===== config.mk =====
export PLATFORM = ihp-sg13g2
export DESIGN_NAME = hc86_xor_stream
export DESIGN_NICKNAME = d
export VERILOG_FILES = /design/src/rtl/hc86_xor_stream.sv
export SDC_FILE = /design/constraint.sdc
export NUM_CORES = 1
export LEC_CHECK = 0
export ABC_AREA = 1
export BUFFER_PORTS_ARGS = -buffer_cell sg13g2_buf_4
export CAP_MARGIN = 20
export CORE_MARGIN = 35
export CORE_UTILIZATION = 50
export CTS_BUF_LIST = sg13g2_buf_8
export DETAILED_ROUTE_END_ITERATION = 10
export PLACE_DENSITY = 0.75
export SKIP_CTS_REPAIR_TIMING = 1
export SLEW_MARGIN = 25
export SYNTH_ARGS = -nofsm -noshare
export SYNTH_HDL_FRONTEND = slang
export SYNTH_SLANG_ARGS = --single-unit

===== constraint.sdc =====
create_clock -name i_clk -period 1.65 [get_ports i_clk]
set_input_delay 0.165 -clock i_clk [delete_from_list [all_inputs] [get_ports i_clk]]
set_output_delay 0.165 -clock i_clk [all_outputs]
set_load 0.05 [all_outputs]

===== src/rtl/hc86_xor_stream.sv =====
// Purpose: WIDTH-lane XOR/XNOR/accumulate/change-detect stream stage with a DEPTH-entry output FIFO.
// Latency: 1 cycle from accepted operand pair to Y when the FIFO is empty.
// Backpressure: IN_READY = not full OR OUT_READY, so a full FIFO still accepts when popping.
// Optional feature: define HC86_PARITY_EN to add Y_PAR (XOR-reduction of each result, stored in the FIFO).
module hc86_xor_stream #(
    parameter int WIDTH = 4,
    parameter int DEPTH = 2
) (
    input  logic                         i_clk,
    input  logic                         i_rst_n,
    input  logic                         i_in_valid,
    output logic                         o_in_ready,
    input  logic [WIDTH-1:0]             i_a,
    input  logic [WIDTH-1:0]             i_b,
    input  logic [1:0]                   i_mode,
    input  logic                         i_clr_acc,
    output logic                         o_out_valid,
    input  logic                         i_out_ready,
    output logic [WIDTH-1:0]             o_y,
`ifdef HC86_PARITY_EN
    output logic                         o_y_par,
`endif
    output logic [$clog2(DEPTH+1)-1:0]   o_count
);

    localparam int CW = $clog2(DEPTH + 1);
    localparam int PW = $clog2(DEPTH);
`ifdef HC86_PARITY_EN
    localparam int FW = WIDTH + 1;
`else
    localparam int FW = WIDTH;
`endif

    localparam logic [1:0] MODE_XOR  = 2'b00;
    localparam logic [1:0] MODE_XNOR = 2'b01;
    localparam logic [1:0] MODE_ACC  = 2'b10;
    localparam logic [1:0] MODE_DIFF = 2'b11;

    logic [FW-1:0]    r_mem [DEPTH];
    logic [PW-1:0]    r_wptr;
    logic [PW-1:0]    r_rptr;
    logic [CW-1:0]    r_count;
    logic [WIDTH-1:0] r_acc;
    logic [WIDTH-1:0] r_prev_a;

    logic [WIDTH-1:0] w_ab;
    logic [WIDTH-1:0] w_res;
    logic [FW-1:0]    w_entry;
    logic [FW-1:0]    w_head;
    logic             w_push;
    logic             w_pop;

    assign w_ab        = i_a ^ i_b;
    assign o_out_valid = (r_count != '0);
    assign o_in_ready  = (r_count < CW'(DEPTH)) || i_out_ready;
    assign w_push      = i_in_valid && o_in_ready;
    assign w_pop       = o_out_valid && i_out_ready;
    assign o_count     = r_count;
    assign w_head      = r_mem[r_rptr];
    assign o_y         = o_out_valid ? w_head[WIDTH-1:0] : '0;
`ifdef HC86_PARITY_EN
    assign w_entry     = {^w_res, w_res};
    assign o_y_par     = o_out_valid & w_head[WIDTH];
`else
    assign w_entry     = w_res;
`endif

    // Result of the current operand pair; a same-cycle clear zeroes the stateful term first.
    always_comb begin
        w_res = w_ab;
        case (i_mode)
            MODE_XOR:  w_res = w_ab;
            MODE_XNOR: w_res = ~w_ab;
            MODE_ACC:  w_res = i_clr_acc ? w_ab : (r_acc ^ w_ab);
            MODE_DIFF: w_res = i_clr_acc ? w_ab : (w_ab ^ r_prev_a);
            default:   w_res = w_ab;
        endcase
    end

    // Stateful operands: accepted pair always refreshes prev_a; clear applies even without a transfer.
    always_ff @(posedge i_clk or negedge i_rst_n) begin
        if (!i_rst_n) begin
            r_acc    <= '0;
            r_prev_a <= '0;
        end else begin
            if (w_push && (i_mode == MODE_ACC)) begin
                r_acc <= w_res;
            end else if (i_clr_acc) begin
                r_acc <= '0;
            end
            if (w_push) begin
                r_prev_a <= w_ab;
            end else if (i_clr_acc) begin
                r_prev_a <= '0;
            end
        end
    end

    // Circular output buffer; pointers wrap naturally because DEPTH is a power of two.
    always_ff @(posedge i_clk or negedge i_rst_n) begin
        if (!i_rst_n) begin
            r_wptr  <= '0;
            r_rptr  <= '0;
            r_count <= '0;
            for (int i = 0; i < DEPTH; i++) begin
                r_mem[i] <= '0;
            end
        end else begin
            if (w_push) begin
                r_mem[r_wptr] <= w_entry;
                r_wptr        <= r_wptr + PW'(1);
            end
            if (w_pop) begin
                r_rptr <= r_rptr + PW'(1);
            end
            if (w_push && !w_pop) begin
                r_count <= r_count + CW'(1);
            end else if (w_pop && !w_push) begin
                r_count <= r_count - CW'(1);
            end
        end
    end

endmodule


**Word-level counts from Yosys, hierarchy flattened**

Index checks and enable logic that the tools add are counted.

- Input port bits: 15
- Logic and storage cells: 53
- Register bits after elaboration: 20
- Output and inout port bits: 8

- $lt $le $gt $ge: 4
- Mux-type cells: 15
- Equality and inequality tests: 3
- Bitwise logic cells: 6
- Add/subtract/negate cells: 4
- Reduce and logical (&&, ||, !) cells: 14

Operators by type and width:

| operator | number |
|---|---|
| $mux 4 | 10 |
| $pmux 4 s4 | 1 |
| $xor 4x4->4 | 3 |
| $bwmux 8 | 1 |
| $reduce_bool 2->1 | 4 |
| $logic_and 1x1->1 | 6 |
| $demux 4 s1 | 1 |
| $eq 2x2->1 const B | 2 |
| $ge 2x2->1 const B | 2 |
| $mux 2 | 2 |
| $not 1->2 | 2 |
| $not 4->4 | 1 |
| $add 1x1->1 const B | 2 |
| $add 2x1->2 const B | 1 |
| $eq 2x1->1 const B | 1 |
| $logic_not 1->1 | 2 |
| $logic_not 2->1 | 1 |
| $lt 2x1->1 const B | 1 |
| $lt 2x2->1 const B | 1 |
| $sub 2x1->2 const B | 1 |
| $logic_or 1x1->1 | 1 |

**Depth between registers and ports, before layout**

Gate-level depths: netlist of the first run.

- Depth after elaboration: 7
- Gate-level depth with buffers: 8
- Depth with buffers taken out: 8

**Least setup slack after synthesis of the first run**

OpenSTA, ideal clock, no wires.

- Kind: flip-flop to output port
- From: reg r_count[1], in the netlist o_count[1]
- To: out o_y[0]
- Stages on the path, launching flop included: 4
- Setup slack: 0.480 ns
- Data arrival time: 1.005 ns
- Path buffers: 0
- Required time: 1.485 ns
- Cell sequence: dfrbpq_1 > nand2b_2 > o21ai_1 > a21oi_1

- Word-level cells in the longest chain between the ends: 2

RTL lines:

| item | RTL line | RTL |
|---|---|---|
| from (decl) | 42 | `logic [CW-1:0] r_count;` |
| from (signal assigned) | 117 | `r_count <= r_count + CW'(1);` |
| from (signal assigned) | 119 | `r_count <= r_count - CW'(1);` |
| $reduce_bool 2->1 | 54 | `assign o_out_valid = (r_count != '0);` |
| named net o_out_valid | 17 | `output logic o_out_valid,` |
| $mux 4 | 60 | `assign o_y = o_out_valid ? w_head[WIDTH-1:0] : '0;` |
| to (decl) | 19 | `output logic [WIDTH-1:0] o_y,` |

The timed path passes the listed nets, and every way through them passes these cells.

**Worst setup path after layout of the first run**

- From: reg r_count[1], in the netlist o_count[1]
- To: out o_y[1]

- Word-level cells in the longest chain between the ends: 2

RTL lines:

| item | RTL line |
|---|---|
| $reduce_bool 2->1 | 54 |
| $mux 4 | 60 |

Every way passes these cells.

==> key figures, run 1 <==
Outcome
  – Status: finished, final reports clean

Clock network
  – Total number of clock tree sinks: 20
  – Deepest level of the CTS H-tree: 2
  – Cell at the root of the clock tree: sg13g2_buf_8
  – Clock buffers created by TritonCTS: 5
  – CTS tree: done
  – Clock slew at the register clock pins of the worst setup and hold paths: 0.02 ns
  – Later-pin clock latency in the skew report: 0.14 ns
  – Clock Path Buffers: 2

Synth
  – Avg Cell Area, Syn: 14.6 um2
  – Post-synth top flop: sg13g2_dfrbpq_1
  – FF+latch count, synth: 20
  – Sequential fraction of the synthesis area: 48.9%
  – Mux cell area share after synthesis: 0%
  – Yosys Warn Count: 1
  – Count of different cell masters after synthesis: 16
  – Fraction of the mapped netlist area in compound gates: 6.61%
  – Cell accounting for the most synthesized area: sg13g2_dfrbpq_1
  – Cell types with the largest area share after synthesis: sg13g2_dfrbpq_1 (49%), sg13g2_nand2_1 (13%), sg13g2_nand3_1 (11%), sg13g2_xnor2_1 (4.3%), sg13g2_o21ai_1 (4.1%)
  – Yosys top cell area share: 48.9%
  – Combinational family with the most area after synthesis: simple AND/OR/NAND/NOR gates
  – Mapped Nets: 152
  – Synthesized-area fraction occupied by xor and xnor cells: 5.07%
  – Cell area after technology mapping: 0.00200 mm2
  – Post-synthesis share of cell area spent on and, or, nand and nor gates: 33.9%
  – Post-synthesis cell count: 137
  – Dominant cell by count in the synthesized netlist: sg13g2_nand2_1
  – Most used standard cells in the synthesized netlist: sg13g2_nand2_1 (35), sg13g2_nand3_1 (25), sg13g2_dfrbpq_1 (20)

GRT
  – Number of antenna violations at the first check in global routing: 0
  – Global router's overall resource usage: 3.27%
  – Largest net degree at the start of global routing: 9
  – Grt total ovfl: 0
  – Vias in the first global route: 967
  – Global-route wire length before repair: 6.28 mm

Detailed routing
  – Post-DR wirelength/cell: 23.4 um
  – Number of detailed-routing iterations run before antenna repair: 4
  – Final wirelength: 3.95 mm
  – DRC violation count after routing: 0
  – Via density: 5.69
  – Via count: 961
  – Iteration-0 DRC count of the detailed router: 78
  – Remaining antenna violation count: 0

Critical path
  – Worst-path maximum fanout: 6
  – Required @ worst endpoint: 1.48 ns
  – Cells on worst reg2reg path: 6
  – Reg2Reg Capture Point: o_count[1]
  – Data arrival, critical path: 0.81 ns
  – Slowest stage cell on the critical path: sg13g2_dfrbpq_1
  – Cell chain of the critical path: nand2b_2 -> o21ai_1 -> a21oi_1 -> buf_4
  – Timing endpoint of the critical path: o_y[1]
  – Critical register-to-register path startpoint: o_count[1]
  – Top delay family on crit path: flip-flops
  – Type of the setup path with the least slack: register to primary output
  – Critical path capture point type: primary output
  – Number of buffer and inverter instances along the worst setup path: 1
  – Worst Setup SP: o_count[1]
  – Setup slack, reg-to-reg: 0.76 ns
  – Setup crit start kind: register
  – Stages on worst setup path: 4
  – Largest stage delay, worst path: 0.22 ns

STA
  – Clock period minus final worst setup slack: 0.974 ns
  – Clock Skew: 0.00119 ns
  – Count of final max-slew check failures: 0
  – Worst setup slack after layout: 0.676 ns
  – Worst-Margin Slew: 0.200 ns
  – Setup repair after global routing missed its margin: no
  – Setup tns final: 0 ns
  – Max-fanout violation count: 0
  – Final Hold Slack: 0.211 ns
  – Worst slew margin: 92.0%
  – Highest clock rate: 1030 MHz
  – Share of the clock period used by the worst path: 59.0%
  – Hold Vio Cnt, Final: 0
  – Setup-failing EPs final: 0

Power and ir drop
  – Pwr/cell area: 808 mW/mm2
  – Static Leak: 101 nW
  – Worst vdd rail ir drop: 6.21 mV

Die
  – Die footprint: 0.0178 mm2
  – Initial Util: 52.7%
  – Tap Count: 0
  – Number of placement rows: 16
  – Die Y-Extent: 133 um
  – Number of top-level pins: 23
  – Core Footprint: 0.00380 mm2
  – Die width: 133 um

Finish
  – Total of fill cells in the finished design: 189
  – Nets@finish: 186
  – Multi-input combinational cell area: 913 um2
  – Register cell area after layout: 980 um2
  – Antenna cell count: 0
  – Share of layout cells above drive strength 1: 26.6%
  – Area overhead of the layout relative to synthesis: 23.6%

Placed design
  – Pre-CTS setup slack: 0.742 ns
  – IO buf count: 22
  – Placer congestion estimate: 0.479
  – HPWL after detailed placement: 3.23 mm

Run
  – Max-cap check violation count: 0

Worst hold path
  – Worst min path class: primary input to asynchronous set/reset pin
-- cell usage in the layout (no fill, tap or decap), drive strengths merged --
master	count
buf	32
a21oi	5
dfrbpq	20
xor2	1
o21ai	9
nand2	41
xnor2	6
inv	17
nor2b	9
nor2	3
nand2b	1
nand3	25
-- flip-flops by register name (all words and copies together) (netlist names) --
name	cells
r_mem	8
r_wptr	1
r_acc	4
r_rptr	1
o_count	2
r_prev_a	4
-- cell type report --
class                           count  area share, %
Inverter                           17           4.47
Clock buffer                        5           4.76
Timing Repair Buffer               27           14.4
Sequential cell                    20           39.6
Multi-Input combinational cell    100           36.8
-- report_power, final --
part           internal, mW  switching [mW]
Combinational         0.262           0.433
Clock                 0.223           0.121
Sequential            0.892          0.0696
Total                  1.38           0.623
-- stage by stage --
stage / utilization (%) / cell area (um2) / cells / power (mW)
2_1_floorplan: - / 2000 / 137 / 1.42
3_3_place_gp: 62.0 / 2360 / 164 / 1.66
3_5_place_dp: 62.0 / 2360 / 164 / 1.68
4_1_cts: 65.1 / 2480 / 169 / 2.03
5_1_grt: 65.1 / 2480 / 169 / 2.11
6_report: 65.1 / 2480 / 169 / 2.00
-- cells by family after synthesis --
kind of cell / count (synthesis)
compound gates: 14
xor+xnor: 7
buf+inv: 17
flops: 20
simple gates: 79
-- worst min-delay path by stage --
| stage | start | end | depth (start not counted) |
|---|---|---|---|
| after global placement | r_rptr | r_rptr | 1 |
| final | i_rst_n | o_count[0] | 1 |
| after CTS | i_rst_n | o_count[1] | 1 |
| after floorplan | i_rst_n | o_count[0] | 0 |
| after global routing | i_rst_n | o_count[1] | 1 |
| after detailed placement | r_rptr | r_rptr | 1 |
-- per-layer routing --
metal   track usage (%)  wire, um  vias to the layer above
Metal1                -         -                      523
Metal2             9.21      2380                      426
Metal3             4.39      1500                       12
Metal4                0        72                        0
Metal5                0         0                        -
(Power assumes the default switching activity.)
==> inputs of run 2 (changes only) <==
PLACE_DENSITY = 0.78   (was 0.75)
clock period = 0.81 ns   (was 1.65 ns; I/O delays follow)
==> key figures, run 2 (synthesis gave the netlist of run 1 again) <==
Power and ir drop
  – Internal power summed over all cells: 3.11 mW (was 1.38 mW)
  – Sw Pwr: 1.40 mW (was 0.623 mW)
  – Static Leak: 93.5 nW (was 101 nW)
  – Worst vdd rail ir drop: 16.0 mV (was 6.21 mV)
  – Fraction of power spent switching nets: 31.1% (was 31.2%)
  – Part of the power in the clock network: 15.8% (was 17.2%)
  – Share of total power in combinational logic: 40.4% (was 34.7%)
  – Portion of total power attributed to sequential cells: 43.8% (was 48.1%)
  – Pwr/cell area: 1700 mW/mm2 (was 808 mW/mm2)

Die
  – Die width: 133 um (unchanged)
  – Number of top-level pins: 23 (unchanged)
  – Initial Util: 52.7% (unchanged)
  – Number of placement rows: 16 (unchanged)
  – Die footprint: 0.0178 mm2 (unchanged)
  – Core Footprint: 0.00380 mm2 (unchanged)
  – Die Y-Extent: 133 um (unchanged)
  – Tap Count: 0 (unchanged)

Finish
  – Most frequent standard cell in the layout excluding fill and tap cells: sg13g2_nand2_1 (unchanged)
  – Share of layout cells above drive strength 1: 35.6% (was 26.6%)
  – Max reg flops: 8 (unchanged)
  – Nets@finish: 192 (was 186)
  – Register with the most flip-flops: r_mem (unchanged)
  – Area overhead of the layout relative to synthesis: 32.6% (was 23.6%)
  – Antenna cell count: 0 (unchanged)
  – Layout Cell Area excl Fill: 0.00266 mm2 (was 0.00248 mm2)
  – Biggest registers after layout: r_mem (8), r_acc (4), r_prev_a (4) (unchanged)
  – Most used cells in the layout excluding fill and tap cells: sg13g2_nand2_1 (31), sg13g2_nand3_1 (25), sg13g2_buf_4 (19) (was sg13g2_nand2_1 (35), sg13g2_nand3_1 (25), sg13g2_buf_4 (22))

Detailed routing
  – Total length of routed Metal3 wires: 1.84 mm (was 1.50 mm)
  – Post-DR wirelength/cell: 22.5 um (was 23.4 um)
  – Remaining antenna violation count: 0 (unchanged)
  – DRC violation count after routing: 0 (unchanged)
  – Iteration-0 DRC count of the detailed router: 32 (was 78)
  – Length of routed wiring on Metal2: 2.13 mm (was 2.38 mm)
  – Number of detailed-routing iterations run before antenna repair: 4 (unchanged)
  – Detail Route Metal4 WL: 10 um (was 72 um)
  – Final wirelength: 3.98 mm (was 3.95 mm)
  – Via count: 971 (was 961)
  – Via density: 5.49 (was 5.69)

Critical path
  – Largest stage delay, worst path: 0.19 ns (was 0.22 ns)
  – Cell chain of the critical path: nand2b_2 -> buf_8 -> o21ai_1 -> a21oi_2 -> buf_8 (was nand2b_2 -> o21ai_1 -> a21oi_1 -> buf_4)
  – Slowest stage cell on the critical path: sg13g2_dfrbpq_2 (was sg13g2_dfrbpq_1)
  – Setup crit start kind: register (unchanged)
  – Critical path capture point type: primary output (unchanged)
  – Setup slack, reg-to-reg: -0.04 ns (was 0.76 ns)
  – Data arrival, critical path: 0.77 ns (was 0.81 ns)
  – CP dominant cell by count: sg13g2_buf_8
  – Critical register-to-register path startpoint: o_count[1] (unchanged)
  – Required @ worst endpoint: 0.73 ns (was 1.48 ns)
  – Worst-path maximum fanout: 5 (was 6)
  – Type of the setup path with the least slack: register to primary output (unchanged)
  – Cells on worst reg2reg path: 7 (was 6)
  – Reg2Reg Capture Point: r_acc[0] (was o_count[1])

GRT
  – Vias in the first global route: 1004 (was 967)
  – Global-route wire length before repair: 6.05 mm (was 6.28 mm)
  – Number of antenna violations at the first check in global routing: 0 (unchanged)
  – Grt total ovfl: 0 (unchanged)
  – Largest net degree at the start of global routing: 9 (unchanged)
  – Global router's overall resource usage: 3.11% (was 3.27%)

Placed design
  – IO buf count: 22 (unchanged)
  – Placed standard-cell area: 0.00242 mm2 (was 0.00236 mm2)
  – Placer congestion estimate: 0.492 (was 0.479)
  – HPWL after detailed placement: 3.29 mm (was 3.23 mm)

Run
  – Max-cap check violation count: 0 (unchanged)

STA
  – Worst setup slack after layout: -0.0429 ns (was 0.676 ns)
  – Worst slew margin: 93.6% (was 92.0%)
  – Share of the clock period used by the worst path: 105%
  – Clock Skew: 0.00232 ns (was 0.00119 ns)
  – Hold Vio Cnt, Final: 0 (unchanged)
  – Setup-failing EPs final: 13 (was 0)
  – Clock period minus final worst setup slack: 0.853 ns
  – Count of final max-slew check failures: 0 (unchanged)
  – Setup repair after global routing missed its margin: yes (was no)
  – Final Hold Slack: 0.141 ns (was 0.211 ns)
  – Highest clock rate: 1170 MHz
  – Max-fanout violation count: 0 (unchanged)
  – Worst-Margin Slew: 0.161 ns (was 0.200 ns)

Outcome
  – Status: finished with violations (was finished, final reports clean)
  – Violations in the final reports: negative setup slack

Clock network
  – Clock slew at the register clock pins of the worst setup and hold paths: 0.03 ns (was 0.02 ns)
  – Later-pin clock latency in the skew report: 0.14 ns (about the same)
  – CTS tree: done (unchanged)
  – Cell at the root of the clock tree: sg13g2_buf_8 (unchanged)
  – Clock buffers created by TritonCTS: 5 (unchanged)
  – Deepest level of the CTS H-tree: 2 (unchanged)
  – Total number of clock tree sinks: 20 (unchanged)
  – Clock Path Buffers: 2 (unchanged)

Worst hold path
  – Worst min path class: primary input to asynchronous set/reset pin (unchanged)
-- run 2: cell count changes in the layout (fill, tap and decap cells not counted), sizes merged --
cell / change
buf: +6
inv: +2
-- run 2: critical path: cells and delay by family, from the launching register on --
kind                   cells  cell delay (ns)
and+or+nand+nor            1             0.10
DFF                        1             0.19
buffers and inverters      2             0.19
AOI/OAI and AO/OA          2             0.15
-- run 2: worst max-delay path by stage --
| stage | from | slack (ns) | depth (start not counted) | end |
|---|---|---|---|---|
| floorplan | o_count[1] | -0.17 | 7 | o_count[1] |
| global placement | i_clr_acc | -0.002 | 8 | r_acc[2] |
| detailed placement | o_count[1] | -0.01 | 5 | r_prev_a[1] |
| CTS | o_count[1] | -0.15 | 5 | o_y[2] |
| global route | o_count[1] | -0.1 | 5 | o_y[2] |
| finish | o_count[1] | -0.04 | 5 | o_y[2] |
-- run 2: cell type report --
| cell class | instances | area, um2 |
|---|---|---|
| clock buffer | 5 | 118 |
| clock inverter | 2 | 10.9 |
| fill | 181 | 1150 |
| inverter | 17 | 114 |
| multi-input combinational | 100 | 949 |
| sequential | 20 | 983 |
| timing repair buffer | 33 | 481 |
-- run 2: stage by stage --
stage | worst slack (ns) | cells | power, mW | utilization [%] | setup TNS (ns)
detailed placement | -0.0102 | 166 | 3.54 | 63.6 | -0.0102
global placement | -0.00205 | 166 | 3.49 | 63.6 | -0.00205
floorplan | -0.171 | 137 | 2.97 | - | -0.592
global route | -0.0983 | 177 | 4.71 | 69.8 | -1.26
finish | -0.0429 | 177 | 4.51 | 69.8 | -0.424
CTS | -0.151 | 173 | 4.27 | 67.0 | -0.662
-- run 2: power groups by stage --
stage                     registers, mW  logic, mW  clock network, mW
after global routing               2.00       1.95              0.759
after CTS                          1.98       1.56              0.730
final                              1.98       1.82              0.713
after floorplan                    2.03      0.935                  0
after detailed placement           1.99       1.55                  0
after global placement             1.98       1.51                  0
-- run 2: layer usage --
layer | track usage (%) | vias up | share of wire (%)
Metal1 | - | 536 | -
Metal2 | 7.17 | 433 | 54
Metal3 | 5.42 | 2 | 46
Metal4 | 0 | 0 | 0.25
Metal5 | 0 | - | 0
==> inputs of run 3 (changes only) <==
ABC_AREA = unset   (was 1)
PLACE_DENSITY = 0.77   (was 0.78)
==> key figures, run 3 <==
Outcome
  – Status: finished with violations (unchanged)
  – Violations in the final reports: negative setup slack (unchanged)

Power and ir drop
  – Fraction of power spent switching nets: 28.9% (was 31.1%)
  – Pwr/cell area: 1300 mW/mm2 (was 1700 mW/mm2)
  – Final total power: 4.07 mW (was 4.51 mW)
  – Part of the power in the clock network: 18.1% (was 15.8%)
  – Share of total power in combinational logic: 36.0% (was 40.4%)
  – Static Leak: 102 nW (was 93.5 nW)
  – Worst vdd rail ir drop: 17.5 mV (was 16.0 mV)
  – Internal power summed over all cells: 2.90 mW (was 3.11 mW)
  – Sw Pwr: 1.18 mW (was 1.40 mW)
  – Portion of total power attributed to sequential cells: 46.0% (was 43.8%)

Finish
  – Most used cells in the layout excluding fill and tap cells: sg13g2_nand2_1 (20), sg13g2_buf_4 (18), sg13g2_buf_1 (17), sg13g2_dfrbpq_1 (17) (was sg13g2_nand2_1 (31), sg13g2_nand3_1 (25), sg13g2_buf_4 (19))
  – Max reg flops: 8 (unchanged)
  – Antenna cell count: 0 (unchanged)
  – Area overhead of the layout relative to synthesis: 33.7% (was 32.6%)
  – Most frequent standard cell in the layout excluding fill and tap cells: sg13g2_nand2_1 (unchanged)
  – Share of layout cells above drive strength 1: 28.9% (was 35.6%)
  – Biggest registers after layout: r_mem (8), r_acc (4), r_prev_a (4) (unchanged)
  – Nets@finish: 232 (was 192)
  – Register with the most flip-flops: r_mem (unchanged)

Detailed routing
  – Via count: 1372 (was 971)
  – Number of detailed-routing iterations run before antenna repair: 4 (unchanged)
  – Iteration-0 DRC count of the detailed router: 109 (was 32)
  – Total length of routed Metal3 wires: 2.30 mm (was 1.84 mm)
  – Final wirelength: 5.28 mm (was 3.98 mm)
  – Detail Route Metal4 WL: 223 um (was 10 um)
  – Via density: 6.29 (was 5.49)
  – Remaining antenna violation count: 0 (unchanged)
  – Post-DR wirelength/cell: 24.2 um (was 22.5 um)
  – Length of routed wiring on Metal2: 2.74 mm (was 2.13 mm)
  – DRC violation count after routing: 0 (unchanged)

STA
  – Worst setup slack after layout: -0.0937 ns (was -0.0429 ns)
  – Clock period minus final worst setup slack: 0.904 ns (was 0.853 ns)
  – Share of the clock period used by the worst path: 112% (was 105%)
  – Hold Vio Cnt, Final: 0 (unchanged)
  – Setup repair after global routing missed its margin: yes (unchanged)
  – Setup-failing EPs final: 22 (was 13)
  – Highest clock rate: 1110 MHz (was 1170 MHz)
  – Max-fanout violation count: 0 (unchanged)
  – Worst slew margin: 86.0% (was 93.6%)
  – Clock Skew: 0.00228 ns (was 0.00232 ns)
  – Worst-Margin Slew: 0.351 ns (was 0.161 ns)
  – Count of final max-slew check failures: 0 (unchanged)

Placed design
  – HPWL after detailed placement: 4.28 mm (was 3.29 mm)
  – Placer congestion estimate: 0.524 (was 0.492)
  – IO buf count: 22 (unchanged)
  – Pre-CTS setup slack: -0.104 ns (was -0.0102 ns)

GRT
  – Global router's overall resource usage: 3.75% (was 3.11%)
  – Vias in the first global route: 1373 (was 1004)
  – Number of antenna violations at the first check in global routing: 0 (unchanged)
  – Largest net degree at the start of global routing: 9 (unchanged)
  – Global-route wire length before repair: 8.23 mm (was 6.05 mm)
  – Grt total ovfl: 0 (unchanged)

Clock network
  – Clock Path Buffers: 2 (unchanged)
  – Clock slew at the register clock pins of the worst setup and hold paths: 0.03 ns (about the same)
  – CTS tree: done (unchanged)
  – Clock buffers created by TritonCTS: 5 (unchanged)
  – Later-pin clock latency in the skew report: 0.14 ns (about the same)
  – Deepest level of the CTS H-tree: 2 (unchanged)
  – Cell at the root of the clock tree: sg13g2_buf_8 (unchanged)
  – Total number of clock tree sinks: 20 (unchanged)

Synth
  – Most used standard cells in the synthesized netlist: sg13g2_dfrbpq_1 (20), sg13g2_nand2_1 (20), sg13g2_nand3_1 (15), sg13g2_o21ai_1 (15), sg13g2_a21oi_1 (13) (was sg13g2_nand2_1 (35), sg13g2_nand3_1 (25), sg13g2_dfrbpq_1 (20))
  – FF+latch count, synth: 20 (unchanged)
  – Cell accounting for the most synthesized area: sg13g2_dfrbpq_1 (unchanged)
  – Cell area after technology mapping: 0.00234 mm2 (was 0.00200 mm2)
  – Count of different cell masters after synthesis: 24 (was 16)
  – Yosys Warn Count: 1 (unchanged)
  – Yosys top cell area share: 41.9% (was 48.9%)
  – Cell types with the largest area share after synthesis: sg13g2_dfrbpq_1 (42%), sg13g2_nand2_1 (6.2%), sg13g2_nand3_1 (5.8%), sg13g2_o21ai_1 (5.8%), sg13g2_nand4_1 (5.6%) (was sg13g2_dfrbpq_1 (49%), sg13g2_nand2_1 (13%), sg13g2_nand3_1 (11%), sg13g2_xnor2_1 (4.3%), sg13g2_o21ai_1 (4.1%))
  – Avg Cell Area, Syn: 14.4 um2 (was 14.6 um2)
  – Post-synth top flop: sg13g2_dfrbpq_1 (unchanged)
  – Mapped Nets: 177 (was 152)
  – Post-synthesis cell count: 162 (was 137)
  – Sequential fraction of the synthesis area: 41.9% (was 48.9%)

Critical path
  – CP dominant cell by count: sg13g2_buf_1 (was sg13g2_buf_8)
  – Largest stage delay, worst path: 0.21 ns (was 0.19 ns)
  – Top delay family on crit path: simple AND/OR/NAND/NOR gates (was flip-flops)
  – Number of buffer and inverter instances along the worst setup path: 2 (unchanged)
  – Data arrival, critical path: 0.92 ns (was 0.77 ns)
  – Critical path capture point type: register (was primary output)
  – Setup crit start kind: register (unchanged)
  – Required @ worst endpoint: 0.83 ns (was 0.73 ns)
  – Cell chain of the critical path: nor2b_2 -> buf_1 -> buf_1 -> nor4_1 -> o21ai_1 -> nand3_1 (was nand2b_2 -> buf_8 -> o21ai_1 -> a21oi_2 -> buf_8)
  – Type of the setup path with the least slack: register to register (was register to primary output)
  – Worst-path maximum fanout: 7 (was 5)
  – Slowest stage cell on the critical path: sg13g2_nor2b_2 (was sg13g2_dfrbpq_2)

Die
  – Die width: 138 um (was 133 um)
  – Tap Count: 0 (unchanged)
  – Die Y-Extent: 138 um (was 133 um)
  – Number of top-level pins: 23 (unchanged)
  – Initial Util: 53.4% (was 52.7%)
  – Core Footprint: 0.00438 mm2 (was 0.00380 mm2)
  – Die footprint: 0.0192 mm2 (was 0.0178 mm2)
  – Number of placement rows: 17 (was 16)

Worst hold path
  – Worst min path class: primary input to asynchronous set/reset pin (unchanged)

Run
  – Max-cap check violation count: 0 (unchanged)
[run 3: worst reg2reg max path, delay by kind of cell, from the launching register on]
kind            cells  stage delay, ns
compound gates      1            0.05
flops               1            0.18
buf+inv             2            0.21
simple gates        3            0.34
[run 3: layer usage]
layer	part of all wire [%]	up-vias	global-route usage [%]
Metal5	0.36	-	0
Metal4	4.2	3	0
Metal3	44	56	6.05
Metal2	52	606	9.24
Metal1	-	707	-
[run 3: power by group through the flow]
stage	Clock (mW)	Combinational, mW	Sequential [mW]
5_1_grt	0.787	1.57	1.90
3_5_place_dp	0	1.30	1.88
4_1_cts	0.755	1.31	1.87
3_3_place_gp	0	1.27	1.87
2_1_floorplan	0	0.840	1.86
6_report	0.737	1.47	1.87
[run 3: layout make-up]
class | instances | area, um2
clock buffer | 5 | 118
sequential | 20 | 985
fill | 210 | 1250
inverter | 7 | 49.0
timing repair buffer | 53 | 657
multi-input combinational | 130 | 1300
clock inverter | 3 | 16.3
[run 3: worst paths after layout]
kind                                  from           to  slack [ns]  cells after the start
worst max-delay path            o_count[1]     r_mem[6]       -0.09                      6
worst min-delay path               i_rst_n  r_prev_a[3]        0.15                      1
worst max register to register  o_count[1]     r_mem[6]       -0.09                      6
worst min register to register    r_mem[5]     r_mem[5]        0.31                      2
max in group asynchronous          i_rst_n       r_rptr        0.46                      2
min in group i_clk               i_clr_acc  r_prev_a[1]        0.24                      3
[run 3: cell families (layout without fill, tap and decap cells)]
| group | count (synthesis) | in the layout | synth area share, % |
|---|---|---|---|
| compound gates | 33 | 33 | 13.5 |
| xor+xnor | 6 | 6 | 3.72 |
| buf+inv | 12 | 68 | 4.89 |
| flops | 20 | 20 | 41.9 |
| simple gates | 91 | 91 | 36.0 |
[run 3: stage by stage]
stage                     TNS [ns]  util [%]  cells  area [um2]  hold slack [ns]
final                       -0.841      71.4    218        3130            0.153
after global routing         -1.86      71.4    218        3130            0.151
after CTS                    -1.73      68.0    215        2980            0.150
after detailed placement    -0.836      64.9    207        2840            0.302
after global placement      -0.411      64.9    207        2840            0.299
after floorplan              -2.22         -    162        2370            0.178
